[src/rtl/trap_ctrl_pkg.sv]
// trap_ctrl_pkg: widths, trap cause codes, interrupt indices, mstatus fields and FSM states
// shared by the trap sequencer and its interrupt priority encoder.
package trap_ctrl_pkg;
    localparam int XLEN = 64;
    localparam int ALEN = 64;
    localparam int INTR_LEN = 32;
    localparam int IDX_W = $clog2(INTR_LEN);

    localparam logic [1:0] PRIV_USER = 2'b00;
    localparam logic [1:0] PRIV_MACHINE = 2'b11;

    localparam logic [3:0] CAUSE_INSN_MISALIGNED = 4'd0;
    localparam logic [3:0] CAUSE_ILLEGAL_INSN = 4'd2;
    localparam logic [3:0] CAUSE_BREAKPOINT = 4'd3;
    localparam logic [3:0] CAUSE_ECALL_M = 4'd11;

    localparam int MSI = 3;
    localparam int MTI = 7;
    localparam int MEI = 11;
    localparam int PLATFORM_BASE = 16;

    localparam int MSTATUS_MIE = 3;
    localparam int MSTATUS_MPIE = 7;
    localparam int MSTATUS_MPP_LO = 11;
    localparam int MSTATUS_MPP_HI = 12;

    localparam logic [2:0] ST_IDLE = 3'd0;
    localparam logic [2:0] ST_DRAIN = 3'd1;
    localparam logic [2:0] ST_TRAP = 3'd2;
    localparam logic [2:0] ST_XRET = 3'd3;
    localparam logic [2:0] ST_XRET_DONE = 3'd4;
    localparam logic [2:0] ST_REDIRECT = 3'd5;

    typedef enum logic [2:0] {
        TS_IDLE = ST_IDLE,
        TS_DRAIN = ST_DRAIN,
        TS_TRAP = ST_TRAP,
        TS_XRET = ST_XRET,
        TS_XRET_DONE = ST_XRET_DONE,
        TS_REDIRECT = ST_REDIRECT
    } trap_state_e;

    // Vectored mode only applies to interrupts; exceptions always land on the base.
    function automatic logic [ALEN-1:0] handler_pc(input logic [XLEN-1:0] tvec, input logic intr,
                                                   input logic [IDX_W-1:0] idx);
        logic [XLEN-1:0] base;
        base = {tvec[XLEN-1:2], 2'b00};
        handler_pc = ALEN'(base + ((tvec[1:0] == 2'b01 && intr) ? XLEN'({idx, 2'b00}) : '0));
    endfunction
endpackage

[src/rtl/trap_ctrl_prio_enc.sv]
// intr_prio_enc: picks the highest-priority pending interrupt (MEI, MSI, MTI, then platform
// lines lowest index first); other low bits are not interrupt sources here.
module intr_prio_enc
    import trap_ctrl_pkg::*;
(
    input  logic [INTR_LEN-1:0] pend,
    output logic                valid,
    output logic [IDX_W-1:0]    index
);
    localparam logic [INTR_LEN-1:0] RANKED = (INTR_LEN'(1) << MSI) | (INTR_LEN'(1) << MTI) |
                                             (INTR_LEN'(1) << MEI) | ({INTR_LEN{1'b1}} << PLATFORM_BASE);

    logic [INTR_LEN-1:0] ranked;

    assign ranked = pend & RANKED;
    assign valid = |ranked;

    always_comb begin
        index = '0;
        for (int i = INTR_LEN - 1; i >= PLATFORM_BASE; i--) index = ranked[i] ? IDX_W'(i) : index;
        index = ranked[MTI] ? IDX_W'(MTI) : index;
        index = ranked[MSI] ? IDX_W'(MSI) : index;
        index = ranked[MEI] ? IDX_W'(MEI) : index;
    end
endmodule

[src/rtl/trap_ctrl.sv]
// trap_ctrl: sequences exception/interrupt entry and MRET between exec and the CSR file:
// capture, drain the pipeline, pulse the CSR update, then redirect fetch.
module trap_ctrl
    import trap_ctrl_pkg::*;
#(
    parameter logic HANDLER_ALIGN_CHECK = 1'b1
) (
    input  logic                clk,
    input  logic                rst,
    input  logic                exc_valid,
    input  logic [3:0]          exc_cause,
    input  logic [ALEN-1:0]     exc_pc,
    input  logic [XLEN-1:0]     exc_tval,
    input  logic                mret_valid,
    input  logic [ALEN-1:0]     next_pc,
    input  logic                pipeline_idle,
    input  logic [1:0]          privilege_mode,
    input  logic [XLEN-1:0]     mstatus,
    input  logic [INTR_LEN-1:0] mie,
    input  logic [INTR_LEN-1:0] mip,
    input  logic [XLEN-1:0]     mtvec,
    input  logic [ALEN-1:0]     mepc,
    output logic                stall_issue,
    output logic                flush,
    output logic                trap_ack,
    output logic                trap_do_update,
    output logic [XLEN-1:0]     trap_mcause,
    output logic [ALEN-1:0]     trap_mepc,
    output logic [XLEN-1:0]     trap_mtval,
    output logic                xret_do_update,
    output logic                xret_completing,
    output logic [XLEN-1:0]     xret_new_mstatus,
    output logic [1:0]          xret_new_privilege_mode,
    output logic                redirect_valid,
    output logic [ALEN-1:0]     redirect_pc
);
    logic [2:0]          state;
    logic                drain_first;
    logic                is_mret;
    logic [XLEN-1:0]     cap_mcause;
    logic [ALEN-1:0]     cap_mepc;
    logic [XLEN-1:0]     cap_mtval;
    logic [ALEN-1:0]     target;
    logic                int_en;
    logic                pend_valid;
    logic [IDX_W-1:0]    pend_idx;
    logic                take_intr;
    logic                done_intr;
    logic [XLEN-1:0]     intr_mcause;
    logic                in_trap;

    intr_prio_enc u_prio (
        .pend  (mip & mie),
        .valid (pend_valid),
        .index (pend_idx)
    );

    assign int_en = (privilege_mode < PRIV_MACHINE) || mstatus[MSTATUS_MIE];
    assign take_intr = int_en && pend_valid;
    assign intr_mcause = {1'b1, {(XLEN - 1 - IDX_W){1'b0}}, pend_idx};
    // After MRET the CSRs already hold the restored MIE/privilege, so a pending interrupt is
    // taken directly; mepc is left alone because it already equals the return address.
    assign done_intr = (state == ST_XRET_DONE) && take_intr;
    assign in_trap = state == ST_TRAP;

    always_ff @(posedge clk or posedge rst) begin
        if (rst) begin
            state <= ST_IDLE;
            drain_first <= 1'b0;
            is_mret <= 1'b0;
            cap_mcause <= '0;
            cap_mepc <= '0;
            cap_mtval <= '0;
            target <= '0;
        end else begin
            drain_first <= 1'b0;
            case (state)
                ST_IDLE: if (exc_valid || mret_valid || take_intr) begin
                    state <= ST_DRAIN;
                    drain_first <= 1'b1;
                    is_mret <= !exc_valid && mret_valid;
                    cap_mcause <= exc_valid ? XLEN'(exc_cause) : mret_valid ? '0 : intr_mcause;
                    cap_mepc <= exc_valid ? exc_pc : mret_valid ? '0 : next_pc;
                    cap_mtval <= exc_valid ? exc_tval : '0;
                    target <= handler_pc(mtvec, !exc_valid, pend_idx);
                end
                ST_DRAIN: state <= pipeline_idle ? (is_mret ? ST_XRET : ST_TRAP) : ST_DRAIN;
                ST_TRAP: state <= ST_REDIRECT;
                ST_XRET: state <= ST_XRET_DONE;
                ST_XRET_DONE: begin
                    state <= ST_REDIRECT;
                    target <= take_intr ? handler_pc(mtvec, 1'b1, pend_idx) : mepc;
                end
                default: state <= ST_IDLE;
            endcase
        end
    end

    assign stall_issue = state != ST_IDLE;
    assign flush = (state == ST_DRAIN) && drain_first;
    assign redirect_valid = state == ST_REDIRECT;
    assign trap_ack = redirect_valid;
    assign redirect_pc = redirect_valid ? {target[ALEN-1:1], target[0] & ~HANDLER_ALIGN_CHECK} : '0;
    assign trap_do_update = in_trap || done_intr;
    assign trap_mcause = in_trap ? cap_mcause : done_intr ? intr_mcause : '0;
    assign trap_mepc = in_trap ? cap_mepc : done_intr ? mepc : '0;
    assign trap_mtval = in_trap ? cap_mtval : '0;
    assign xret_do_update = state == ST_XRET;
    assign xret_completing = state == ST_XRET_DONE;
    assign xret_new_privilege_mode = xret_do_update ? mstatus[MSTATUS_MPP_HI:MSTATUS_MPP_LO] : 2'b00;

    always_comb begin
        xret_new_mstatus = '0;
        if (xret_do_update) begin
            xret_new_mstatus = mstatus;
            xret_new_mstatus[MSTATUS_MIE] = mstatus[MSTATUS_MPIE];
            xret_new_mstatus[MSTATUS_MPIE] = 1'b1;
            xret_new_mstatus[MSTATUS_MPP_HI:MSTATUS_MPP_LO] = 2'b00;
        end
    end
endmodule
[config.mk]
export PLATFORM = asap7
export DESIGN_NAME = trap_ctrl
export DESIGN_NICKNAME = d
export VERILOG_FILES = /design/src/rtl/trap_ctrl_pkg.sv /design/src/rtl/trap_ctrl_prio_enc.sv /design/src/rtl/trap_ctrl.sv
export SDC_FILE = /design/constraint.sdc
export NUM_CORES = 1
export LEC_CHECK = 0
export BUFFER_PORTS_ARGS = -buffer_cell BUFx2_ASAP7_75t_R
export CORE_ASPECT_RATIO = 1.5
export CORE_MARGIN = 0.75
export CORE_UTILIZATION = 25
export CORNER = TC
export CTS_BUF_LIST = BUFx8_ASAP7_75t_R
export DETAILED_ROUTE_END_ITERATION = 6
export PLACE_DENSITY = 0.58
export SLEW_MARGIN = 20
export SYNTH_ARGS = -nofsm -noshare
export SYNTH_HDL_FRONTEND = slang
export SYNTH_HIERARCHICAL = 1
export SYNTH_MINIMUM_KEEP_SIZE = 0
export SYNTH_SLANG_ARGS = --single-unit
[constraint.sdc]
# times in ps, capacitances in fF
create_clock -name clk -period 1123 [get_ports clk]
set_input_delay 0 -clock clk [delete_from_list [all_inputs] [get_ports clk]]
set_output_delay 0 -clock clk [all_outputs]
set_load 10 [all_outputs]
==> results of run 1 <==
[how the worst max path moves through the flow]
stage                         end  depth (start not counted)
floorplan           cap_mcause[0]                          1
global placement       target[10]                         11
detailed placement     target[10]                         11
CTS                    target[10]                          7
global route           target[10]                          9
finish                 target[10]                          9
[flip-flops by register name, summed over array words and instances, names as in the netlist]
| register | count |
|---|---|
| cap_mepc | 64 |
| cap_mtval | 64 |
| target | 63 |
| cap_mcause | 6 |
| state | 3 |
| drain_first | 1 |
| is_mret | 1 |
[tightest hold or removal path, delay by kind of cell]
family | cells | cell delay, ps
AOI/OAI and AO/OA | 2 | 35
buffers and inverters | 3 | 54
and+or+nand+nor | 1 | 15
[placed cells by master (no fill, tap or decap), types with 9 or more instances in the layout]
cell type	instances
XNOR2x2_ASAP7_75t_R	50
NAND2x1_ASAP7_75t_R	48
BUFx3_ASAP7_75t_R	12
OAI22x1_ASAP7_75t_R	9
TIELOx1_ASAP7_75t_R	61
AO21x1_ASAP7_75t_R	124
NOR2x1_ASAP7_75t_R	87
AOI221x1_ASAP7_75t_R	11
AO22x1_ASAP7_75t_R	10
XOR2x2_ASAP7_75t_R	46
OA211x2_ASAP7_75t_R	28
AND5x1_ASAP7_75t_R	23
OA21x2_ASAP7_75t_R	109
AOI21x1_ASAP7_75t_R	15
AND3x1_ASAP7_75t_R	144
BUFx6f_ASAP7_75t_R	10
OR2x2_ASAP7_75t_R	10
BUFx2_ASAP7_75t_R	1613
DFFASRHQNx1_ASAP7_75t_R	202
INVx1_ASAP7_75t_R	192
AO32x1_ASAP7_75t_R	79
TIEHIx1_ASAP7_75t_R	202
AND2x2_ASAP7_75t_R	194
AND4x1_ASAP7_75t_R	61
BUFx8_ASAP7_75t_R	33
AO221x1_ASAP7_75t_R	78
OR3x1_ASAP7_75t_R	21
OR4x1_ASAP7_75t_R	10
[per-stage QoR]
step                      total power, mW  utilization, %  cells  setup WS, ps
after CTS                            1.58            36.5   3508           602
after floorplan                      1.08               -   2104           569
after detailed placement             1.24            31.2   2874           531
final                                1.65            39.2   3840           549
after global routing                 1.70            39.2   3840           526
after global placement               1.23            31.2   2874           531
[final cells by class]
| type | count | area [um^2] |
|---|---|---|
| tap | 276 | 8.05 |
| timing repair buffer | 1640 | 122 |
| clock buffer | 33 | 5.77 |
| multi-input combinational | 1224 | 133 |
| inverter | 188 | 8.34 |
| clock inverter | 14 | 0.744 |
| sequential | 202 | 76.6 |
| fill | 4659 | 566 |
| tie | 263 | 11.5 |
[power groups by stage]
stage | combinational (mW) | sequential (mW) | clock [mW]
after floorplan | 0.660 | 0.422 | 0
after global placement | 0.808 | 0.427 | 0
after detailed placement | 0.810 | 0.427 | 0
after CTS | 0.967 | 0.423 | 0.193
after global routing | 1.07 | 0.428 | 0.201
final | 1.03 | 0.423 | 0.189
[repair_timing]
item | 4_1_cts | 5_1_grt
hold buffers | 587 | 327
setup buffers | 0 | 0
hold endpoints to repair | 246 | 133
[layer usage]
layer	vias to the layer above	track usage, %	share of wire, %
M3	2326	25.1	51
M4	375	4.08	12
M5	6	3.34	4.4
M2	14400	22.6	32
M1	9609	-	-
M6	4	0	0
M7	-	0	0
==> flow_summary.toml, run 1 <==
[global_routing]
grt_max_degree = 108
first_global_vias = 23100
grt_first_pass_wirelength_um = 14300
globalRouteTotalUtil_pct = 11.4
globalRoute.totalOverflow = 0

[sta]
finClkSkew_ps = 5.41
setup_viol = 0
tns_ps = 0
final-hold-violation-count = 0
min_period_over_period_pct = 51.1
max_clock_freq_ghz = 1.74
grt_setup_unrepaired = "no"
period_needed_ps = 574
whs_ps = 2.99
slew_violations = 0
slew-limit-headroom_pct = 7.26
slew_at_the_pin_closest_to_its_max_slew_limit_ps = 297

[floorplanning]
core_region_area_um2 = 932
floorplan.die.width_um = 26.5
i_o_pin_count = 788
die-height_um = 39.0
dieArea_um2 = 1030
effective_utilization_at_floorplan_pct = 25.2
core.rowCount = 138

[cells_and_area]
layout-drive-gt1-share_pct = 60.7
layout_overhead_on_the_synthesized_area_pct = 55.8
layout.nets = 4005
insertedDiodeCount = 0
final_design_area_no_fill_um2 = 366

[setup_path]
rr_startpoint = "state[2]"
critPathMaxStageDelay_ps = 103
cp_slowest_cell = "AO21x2_ASAP7_75t_R"
number_of_cells_traversed_by_the_worst_register_to_register_path = 9
sort_of_element_at_the_end_of_the_critical_path = "flop"
worst_setup_slack_for_register_to_register_paths_ps = 549
worst-setup-path-type = "flop to flop"
timing.critical_path.max_delay_family = "buffers and inverters"
worst_ep_arrival_time_ps = 654
timing.critical_path.buf_inv = 5
regToRegEndpoint = "target[10]"
cp_cell_sequence = "AND3x1 > INVx1 > AO21x2 > INVx3 > BUFx6f > OA211x2 > BUFx2 > OR3x1 > BUFx2"
worst_ep_required_time_ps = 1204
timing.critical_path.fanout_max = 57
crit_path_launch = "state[2]"
crit_path_frequent_cell = "BUFx2_ASAP7_75t_R"
crit_path_start_kind = "flop"

[pwr]
power.net_switching_uw = 712
static-leakage-power_nw = 307
power_share_of_the_combinational_group_pct = 62.8
irDropWorstVdd_uv = 1470
clock_power_share_pct = 11.5
share_of_total_power_consumed_by_net_switching_pct = 43.2
pwr_density_cell_nw_per_um2 = 4500
internal_power_of_the_cells_uw = 934
sequentialPowerShare_pct = 25.7

[min_path]
worst_hold_path_type = "primary input to flop"
worst_hold_path.num_cells = 6
hold_path.startpoint = "mepc[8]"
worst_hold_path.endpoint = "target[8]"

[synth]
synthCells = 1843
mappedNetlistArea_um2 = 235
synthesis.yosys.warnings = 33
postSynthAreaPerCell_um2 = 0.127

[route]
m2_layer_wirelength_in_the_final_routing_um = 3420
vias = 26800
first_iter_violations = 681
drt_drc_violations_left = 0
avgViaCountPerCell = 6.97
drt-pass1-iter-count = 5
drt.antenna.violating_nets = 0
postRouteWirelength_um = 10600
post_drt_wl_per_cell_um = 2.77
dr_wl_m3_um = 5430
route.m4.wl_um = 1310

[place]
port_buffer_cells = 700
place_hpwl_um = 7310
place_area_um2 = 290
gp_routability_congestion = 0.564

[clock_tree]
cts_inserted_buffers = 27
tritoncts_clock_tree = "done"
clkSinkCount = 202
worstSkewPairLatency_ps = 88
htree_levels = 1
cts_resized = 0
cts.path.max_buffers = 3
cts.reportedPaths.clkPinSlew_ps = 15
cts.root.buffer_cell = "BUFx8_ASAP7_75t_R"

[job]
drv_cap = 0

[outcome]
run_status = "complete, no violations"
No activity file was read; power rests on OpenSTA's default activity.
==> run 2: changes to the inputs <==
--- a/config.mk
+++ b/config.mk
@@ -5,6 +5,7 @@
 export SDC_FILE = /design/constraint.sdc
 export NUM_CORES = 1
 export LEC_CHECK = 0
+export ABC_AREA = 1
 export BUFFER_PORTS_ARGS = -buffer_cell BUFx2_ASAP7_75t_R
 export CORE_ASPECT_RATIO = 1.5
 export CORE_MARGIN = 0.75
@@ -12,7 +13,7 @@
 export CORNER = TC
 export CTS_BUF_LIST = BUFx8_ASAP7_75t_R
 export DETAILED_ROUTE_END_ITERATION = 6
-export PLACE_DENSITY = 0.58
+export PLACE_DENSITY = 0.59
 export SLEW_MARGIN = 20
 export SYNTH_ARGS = -nofsm -noshare
 export SYNTH_HDL_FRONTEND = slang
==> constraint.sdc (replaced) <==
# times in ps, capacitances in fF
create_clock -name clk -period 460 [get_ports clk]
set_input_delay 0 -clock clk [delete_from_list [all_inputs] [get_ports clk]]
set_output_delay 0 -clock clk [all_outputs]
set_load 10 [all_outputs]
==> flow_summary.toml, run 2 <==
[outcome]
run_status = "complete, no violations"

[clock_tree]
cts.path.max_buffers = 3
cts.root.buffer_cell = "BUFx8_ASAP7_75t_R"
worstSkewPairLatency_ps = 88
htree_levels = 1
cts_inserted_buffers = 27
clkSinkCount = 202
tritoncts_clock_tree = "done"
cts.reportedPaths.clkPinSlew_ps = 16

[route]
route.m4.wl_um = 1590
m2_layer_wirelength_in_the_final_routing_um = 3840
first_iter_violations = 592
vias = 29600
avgViaCountPerCell = 6.48
drt_drc_violations_left = 0
post_drt_wl_per_cell_um = 2.46
dr_wl_m3_um = 5360
postRouteWirelength_um = 11300
drt-pass1-iter-count = 5
drt.antenna.violating_nets = 0

[floorplanning]
core.rowCount = 146
i_o_pin_count = 788
effective_utilization_at_floorplan_pct = 25.1
dieArea_um2 = 1150
die-height_um = 41.1
floorplan.die.width_um = 27.9
core_region_area_um2 = 1040

[synth]
mappedNetlistArea_um2 = 261
postSynthAreaPerCell_um2 = 0.119
synthCells = 2189
synthesis.yosys.warnings = 33

[global_routing]
grt_max_degree = 138
globalRoute.totalOverflow = 0
globalRouteTotalUtil_pct = 10.7
grt_first_pass_wirelength_um = 15000
first_global_vias = 25200

[pwr]
pwr_density_cell_nw_per_um2 = 10000
power.net_switching_mw = 1.86
share_of_total_power_consumed_by_net_switching_pct = 44.6
power_share_of_the_combinational_group_pct = 65.6
internal_power_of_the_cells_mw = 2.31
static-leakage-power_nw = 354
clock_power_share_pct = 11.1
sequentialPowerShare_pct = 23.3
irDropWorstVdd_uv = 4840

[min_path]
worst_hold_path.endpoint = "target[7]"
hold_path.startpoint = "mtvec[7]"
worst_hold_path_type = "primary input to flop"
worst_hold_path.num_cells = 6

[setup_path]
crit_path_start_kind = "flop"
regToRegEndpoint = "cap_mepc[55]"
rr_startpoint = "state[2]"
worst-setup-path-type = "flop to flop"
sort_of_element_at_the_end_of_the_critical_path = "flop"
worst_setup_slack_for_register_to_register_paths_ps = 17
timing.critical_path.fanout_max = 88
number_of_cells_traversed_by_the_worst_register_to_register_path = 10
worst_ep_arrival_time_ps = 514
worst_ep_required_time_ps = 531

[cells_and_area]
mostFrequentLayoutCell = "BUFx2_ASAP7_75t_R"
final_cell_count_no_fill = 4570
layout.nets = 4648
largest_registers = "cap_mepc x64, cap_mtval x64, target x63"
layout_overhead_on_the_synthesized_area_pct = 59.8
most-common-layout-cells = "BUFx2_ASAP7_75t_R (1854), AND2x2_ASAP7_75t_R (334), INVx1_ASAP7_75t_R (260), DFFASRHQNx1_ASAP7_75t_R (202), TIEHIx1_ASAP7_75t_R (202)"
final_core_util_pct = 40.1
insertedDiodeCount = 0
layout-drive-gt1-share_pct = 57.7

[sta]
finClkSkew_ps = 3.40
whs_ps = 3.60
min_period_over_period_pct = 96.4
max_clock_freq_ghz = 2.26
slew-limit-headroom_pct = 27.6
setup_viol = 0
final-hold-violation-count = 0
tns_ps = 0
slew_violations = 0
period_needed_ps = 443
grt_setup_unrepaired = "no"
slew_at_the_pin_closest_to_its_max_slew_limit_ps = 232

[place]
numPlacedInstances = 3367
gp_routability_congestion = 0.625
port_buffer_cells = 700
place_hpwl_um = 8080

[job]
drv_cap = 0
-- run 2: timing repair --
item | CTS | global route
endpoints found under the setup margin | 0 | 18
hold endpoints to repair | 287 | 129
setup buffers | 0 | 1
hold buffers | 684 | 472
-- run 2: final cells by class --
| class | count | area (um^2) |
|---|---|---|
| Multi-Input combinational cell | 1508 | 157 |
| Clock buffer | 33 | 5.77 |
| Clock inverter | 11 | 0.671 |
| Sequential cell | 202 | 76.6 |
| Tie cell | 263 | 11.5 |
| Tap cell | 366 | 10.7 |
| Fill cell | 5089 | 622 |
| Inverter | 266 | 12.0 |
| Timing Repair Buffer | 1921 | 143 |
-- run 2: routing by layer --
| layer | global-route usage [%] | part of all wire (%) |
|---|---|---|
| M7 | 0 | 0 |
| M6 | 0 | 0 |
| M5 | 3.10 | 4.1 |
| M4 | 4.47 | 14 |
| M3 | 21.2 | 48 |
| M2 | 23.7 | 34 |
-- run 2: worst max path at each step --
stage,startpoint,to,depth (start not counted)
2_1_floorplan,mip[23],target[18],17
5_1_grt,state[2],trap_mepc[28],6
4_1_cts,state[2],redirect_pc[60],6
6_report,state[2],cap_mepc[55],10
3_5_place_dp,mip[23],target[17],18
3_3_place_gp,mip[23],target[17],18
-- run 2: power by group through the flow --
stage	clock (mW)	combinational (mW)	sequential [mW]
finish	0.466	2.74	0.972
detailed placement	0	2.01	0.978
floorplan	0	1.65	0.948
global route	0.492	2.85	0.983
CTS	0.472	2.40	0.968
global placement	0	2.01	0.976
-- run 2: stage by stage --
stage	setup WS, ps	instance area, um^2	power (mW)
2_1_floorplan	4.67	273	2.60
3_3_place_gp	14.8	325	2.98
3_5_place_dp	10.2	325	2.99
4_1_cts	13.3	382	3.84
5_1_grt	1.07	417	4.32
6_report	16.8	417	4.18
-- run 2: worst max-delay path, stage by stage, from the launching register on --
cell and delay, ps:
DFFASRHQNx1_ASAP7_75t_R 75, BUFx3_ASAP7_75t_R 27, NAND2x1_ASAP7_75t_R 13, NOR2x1_ASAP7_75t_R 22, INVx1_ASAP7_75t_R 17, NOR2x1_ASAP7_75t_R 39, BUFx24_ASAP7_75t_R 43, AO221x1_ASAP7_75t_R 66
BUFx2_ASAP7_75t_R 19, BUFx2_ASAP7_75t_R 17, BUFx2_ASAP7_75t_R 16
